`config.mk`:
```
export PLATFORM = ihp-sg13g2
export DESIGN_NAME = bitwise_logic_pipe
export DESIGN_NICKNAME = d
export VERILOG_FILES = /design/src/rtl/bitwise_logic_pipe.sv
export SDC_FILE = /design/constraint.sdc
export NUM_CORES = 1
export LEC_CHECK = 0
export ABC_CLOCK_PERIOD_IN_PS = 1100
export BUFFER_PORTS_ARGS = -buffer_cell sg13g2_buf_4
export CAP_MARGIN = 20
export CORE_ASPECT_RATIO = 1.25
export CORE_MARGIN = 22
export CORE_UTILIZATION = 51
export CTS_BUF_LIST = sg13g2_buf_2 sg13g2_buf_4 sg13g2_buf_8
export DETAILED_ROUTE_END_ITERATION = 12
export PLACE_DENSITY_LB_ADDON = 0.25
export SYNTH_ARGS = -nofsm -noshare
export SYNTH_HDL_FRONTEND = slang
export SYNTH_SLANG_ARGS = --single-unit
```
`constraint.sdc`:
```
create_clock -name clk -period 1.1 [get_ports clk]
set_input_delay 0.165 -clock clk [delete_from_list [all_inputs] [get_ports clk]]
set_output_delay 0.165 -clock clk [all_outputs]
set_load 0.01 [all_outputs]
```
`src/rtl/bitwise_logic_pipe.sv`:
```
// N-bit two-operand logic unit (8 gate functions) with valid/ready handshakes,
// a two-entry skid buffer, result reduction flags and a saturating transfer counter.
module bitwise_logic_pipe #(
  parameter int WIDTH = 8,
  parameter int CNT_W = 16
) (
  input  logic             clk,
  input  logic             rst,
  input  logic             in_valid,
  output logic             in_ready,
  input  logic [2:0]       op,
  input  logic [WIDTH-1:0] a,
  input  logic [WIDTH-1:0] b,
  output logic             out_valid,
  input  logic             out_ready,
  output logic [WIDTH-1:0] out,
  output logic             red_and,
  output logic             red_or,
  output logic             red_xor,
  output logic [CNT_W-1:0] xfer_cnt
);

  logic             r_or_vld;
  logic [WIDTH-1:0] r_or_dat;
  logic             r_sk_vld;
  logic [WIDTH-1:0] r_sk_dat;
  logic [CNT_W-1:0] r_cnt;

  logic [WIDTH-1:0] w_res;
  logic             w_in_fire;
  logic             w_out_fire;

  always_comb begin
    w_res = '0;
    case (op)
      3'd0:    w_res = a & b;
      3'd1:    w_res = a | b;
      3'd2:    w_res = ~a;
      3'd3:    w_res = ~(a & b);
      3'd4:    w_res = ~(a | b);
      3'd5:    w_res = a ^ b;
      3'd6:    w_res = ~(a ^ b);
      default: w_res = a;
    endcase
  end

  // Skid slot occupancy alone gates acceptance, so in_ready never depends on out_ready.
  assign in_ready   = !r_sk_vld && !rst;
  assign w_in_fire  = in_valid && in_ready;
  assign w_out_fire = r_or_vld && out_ready;

  always_ff @(posedge clk or posedge rst) begin
    if (rst) begin
      r_or_vld <= 1'b0;
      r_or_dat <= '0;
      r_sk_vld <= 1'b0;
      r_sk_dat <= '0;
      r_cnt    <= '0;
    end else begin
      if (w_out_fire) begin
        if (r_sk_vld) begin
          r_or_dat <= r_sk_dat;
          r_sk_vld <= 1'b0;
        end else if (w_in_fire) begin
          r_or_dat <= w_res;
        end else begin
          r_or_vld <= 1'b0;
        end
      end else if (w_in_fire) begin
        if (!r_or_vld) begin
          r_or_vld <= 1'b1;
          r_or_dat <= w_res;
        end else begin
          r_sk_vld <= 1'b1;
          r_sk_dat <= w_res;
        end
      end
      if (w_out_fire && (r_cnt != {CNT_W{1'b1}})) begin
        r_cnt <= r_cnt + 1'b1;
      end
    end
  end

  assign out_valid = r_or_vld;
  assign out       = r_or_dat;
  assign red_and   = &r_or_dat;
  assign red_or    = |r_or_dat;
  assign red_xor   = ^r_or_dat;
  assign xfer_cnt  = r_cnt;

endmodule
```
==> results.txt <==
RSZ-0062 raised after global routing - true
Finished Cell Area - 5298 um^2
pre-CTS WS - -2.302 ps
Worst Hold Class - in2reg
status - complete, no violations
via count - 2278
Final Max Slew Viols - 0
count leader, synth - dfrbpq_1
CP delay by family, top - simple AND/OR/NAND/NOR gates
Slew headroom - 85.72%
routability cong. - 0.5230
sw frac - 26.83%
Mapped Cells - 269
Clk Latency, worst-skew pair - 230 ps
die width - 123.4 um
CTS max path bufs - 2
CORE AREA - 7784 um^2
CP max-delay cell - dfrbpq_2
DP Area - 4957 um^2
Clock Power Share - 13.5%
GRT Total Usage - 6.775%
Yosys top cell area share - 41.45%
HPWL after DPL - 6.723 mm
Crit path largest cell delay - 200 ps
initial DRC count - 169
most frequent cells after synthesis - dfrbpq_1 (34), nor2_1 (26), a22oi_1 (24), nand3_1 (20), o21ai_1 (20)
ys flop type - dfrbpq_1
Port Buffers - 51
CP Max Fanout - 3
Arrival @ worst endpoint - 930 ps
P_sw - 1.276 mW
FF/Latch Area - 1682 um^2
Internal Power - 3.479 mW
final number of hold-violating endpoints - 0
Num Clock Sinks - 34
syn_area_per_cell - 14.94 um^2
Comb pwr share - 36.0%
number of synthesized register bits - 34
Peak Freq - 915.8 MHz
initial antenna violation count - 0
Multi-input gate area - 2188 um^2
main combinational cell family by area after synthesis - simple AND/OR/NAND/NOR gates
Pwr Total - 4.755 mW
final core occ - 68.07%
Std-Cell Rows - 26
leading area contributor after synthesis - dfrbpq_1
CP required - 940 ps
GR Overflow Total - 0
register share of total power - 50.6%
CTS tree - done
Worst VDD drop - 11.69 mV
Area Overhead vs Synth - 31.83%
min cycle time layout - 1092 ps
H-tree Lvls - 3
die area - 17680 um^2
Final #Nets - 397
Initial Util - 51.63%
Setup Skew - 6.377 ps
CTS clk-pin slew, worst paths - 40 ps
top cells by area, synth - dfrbpq_1 (41%), a22oi_1 (6.5%), mux2_1 (6.3%)
max-fanout violation count - 0
crit path cell chain - buf_1 -> nand4_1 -> nor2_1 -> buf_4
n_diodes - 0
TritonCTS Buffers - 9
Vias per Instance - 6.011
Final Setup Violations - 0
post-DR wirelength/cell - 22.88 um
# Taps - 0
number of global-route vias before repair - 2125
Die H - 143.3 um
crit share post-route - 99.27%
Syn Nets - 292
Slew @ Worst Pin - 358.1 ps
register area share after synthesis - 41.45%
Routed Antenna Nets - 0
Startpoint Class - flop
WP buf/inv - 2
xor/xnor share of the synthesized area - 3.613%
endpoint class of the critical path - output port
leakage - 192.2 nW
PD cells - 897.5 nW/um^2
Initial DRT Pass Iterations - 4
DR DRC count - 0
Yosys cell types - 27
drt total wl - 8.672 mm
setup TNS - 0 ps
share of cells above drive strength 1 - 22.96%
setup ws final - 8.010 ps
Netlist Area Pre-Place - 4019 um^2
largest net degree at the start of global routing - 9
first-pass GRT wire length - 13.15 mm
I/O pin total - 52
Crit Path Class - reg2out
Root Buffer - buf_4
fill count - 386
post-synthesis simple-gate area fraction - 29.08%
post-synthesis mux area share - 6.322%
max-cap check violation count - 0
complex-gate fraction of the synthesized area - 14.34%
YS warnings - 1
[layout make-up]
cell class | count | share of cell area [%]
repair buffers | 105 | 21.85
inverters | 18 | 1.849
clock buffers | 10 | 2.637
clock inverters | 6 | 0.6164
flip-flops and latches | 34 | 31.75
multi-input cells | 206 | 41.30
[repair_timing]
item	in CTS	in global routing
hold buffers	0	0
pin swaps	4	7
setup buffers	1	13
setup endpoints to repair	6	19
resized for setup	10	9
[power groups by stage]
stage / Clock, mW / Sequential [mW] / Combinational (mW)
floorplan: 0 / 2.45 / 0.802
global placement: 0 / 2.44 / 1.54
detailed placement: 0 / 2.45 / 1.56
CTS: 0.650 / 2.44 / 1.60
global route: 0.708 / 2.43 / 1.89
finish: 0.642 / 2.40 / 1.71
[flip-flops by register name, summed over array words and instances (netlist names)]
signal     count
out_valid      1
out            8
r_sk_vld       1
r_sk_dat       8
xfer_cnt      16
[cell usage in the layout (no fill, tap or decap), types with 3 or more instances in the layout]
cell type  Yosys  final
buf_4          1     62
buf_1          5     46
nor2_1        26     25
dfrbpq_1      34     25
inv_1         18     24
a22oi_1       24     24
nand3_1       20     20
o21ai_1       20     20
and2_1        19     19
mux2_1        14     14
a21oi_1       12     12
and4_1        10     10
nor2b_1       10     10
or2_1          9      9
dfrbpq_2       0      9
xnor2_1        7      7
buf_2          4      7
nand4_1        6      6
nand2_1        6      6
and3_1         5      4
nor3_2         0      4
nand2b_1       3      3
xor2_1         3      3
[routing by layer]
metal / share of wire, % / wire [um] / vias up / global-route usage, %
Metal1: - / - / 1196 / -
Metal4: 3.4 / 296 / 0 / 0.1952
Metal5: 0 / 0 / - / 0
Metal2: 56 / 4869 / 1029 / 19.41
Metal3: 40 / 3505 / 53 / 9.129
[per-stage QoR]
| stage | hold WS [ps] | instances |
|---|---|---|
| 2_1_floorplan | 241.2 | 269 |
| 3_3_place_gp | 307.0 | 349 |
| 3_5_place_dp | 310.2 | 349 |
| 4_1_cts | 163.4 | 366 |
| 5_1_grt | 161.0 | 379 |
| 6_report | 178.3 | 379 |
[final timing paths]
kind,start,endpoint,slack (ps),cells after the start
setup / recovery,out[4],red_and,8,4
hold / removal,in_valid,out_valid,180,3
setup reg to reg,out_valid,xfer_cnt[8],30,5
hold reg to reg,r_sk_dat[6],r_sk_dat[6],320,1
max in group asynchronous,rst,out[3],510,3
min in group asynchronous,rst,out_valid,290,2
[worst register-to-register path, stage delays in order (launching register included)]
cell,delay (ps)
dfrbpq_2,210
and4_1,180
buf_2,120
and3_1,160
and3_1,140
mux2_1,160
[logic make-up after synthesis]
kind of cell / count (synthesis)
xor gates and xnor gates: 10
muxes: 14
and+or+nand+nor: 124
AOI/OAI and AO/OA: 58
buffers and inverters: 29
DFF: 34
Note: power is estimated with default switching activity, not from simulation.
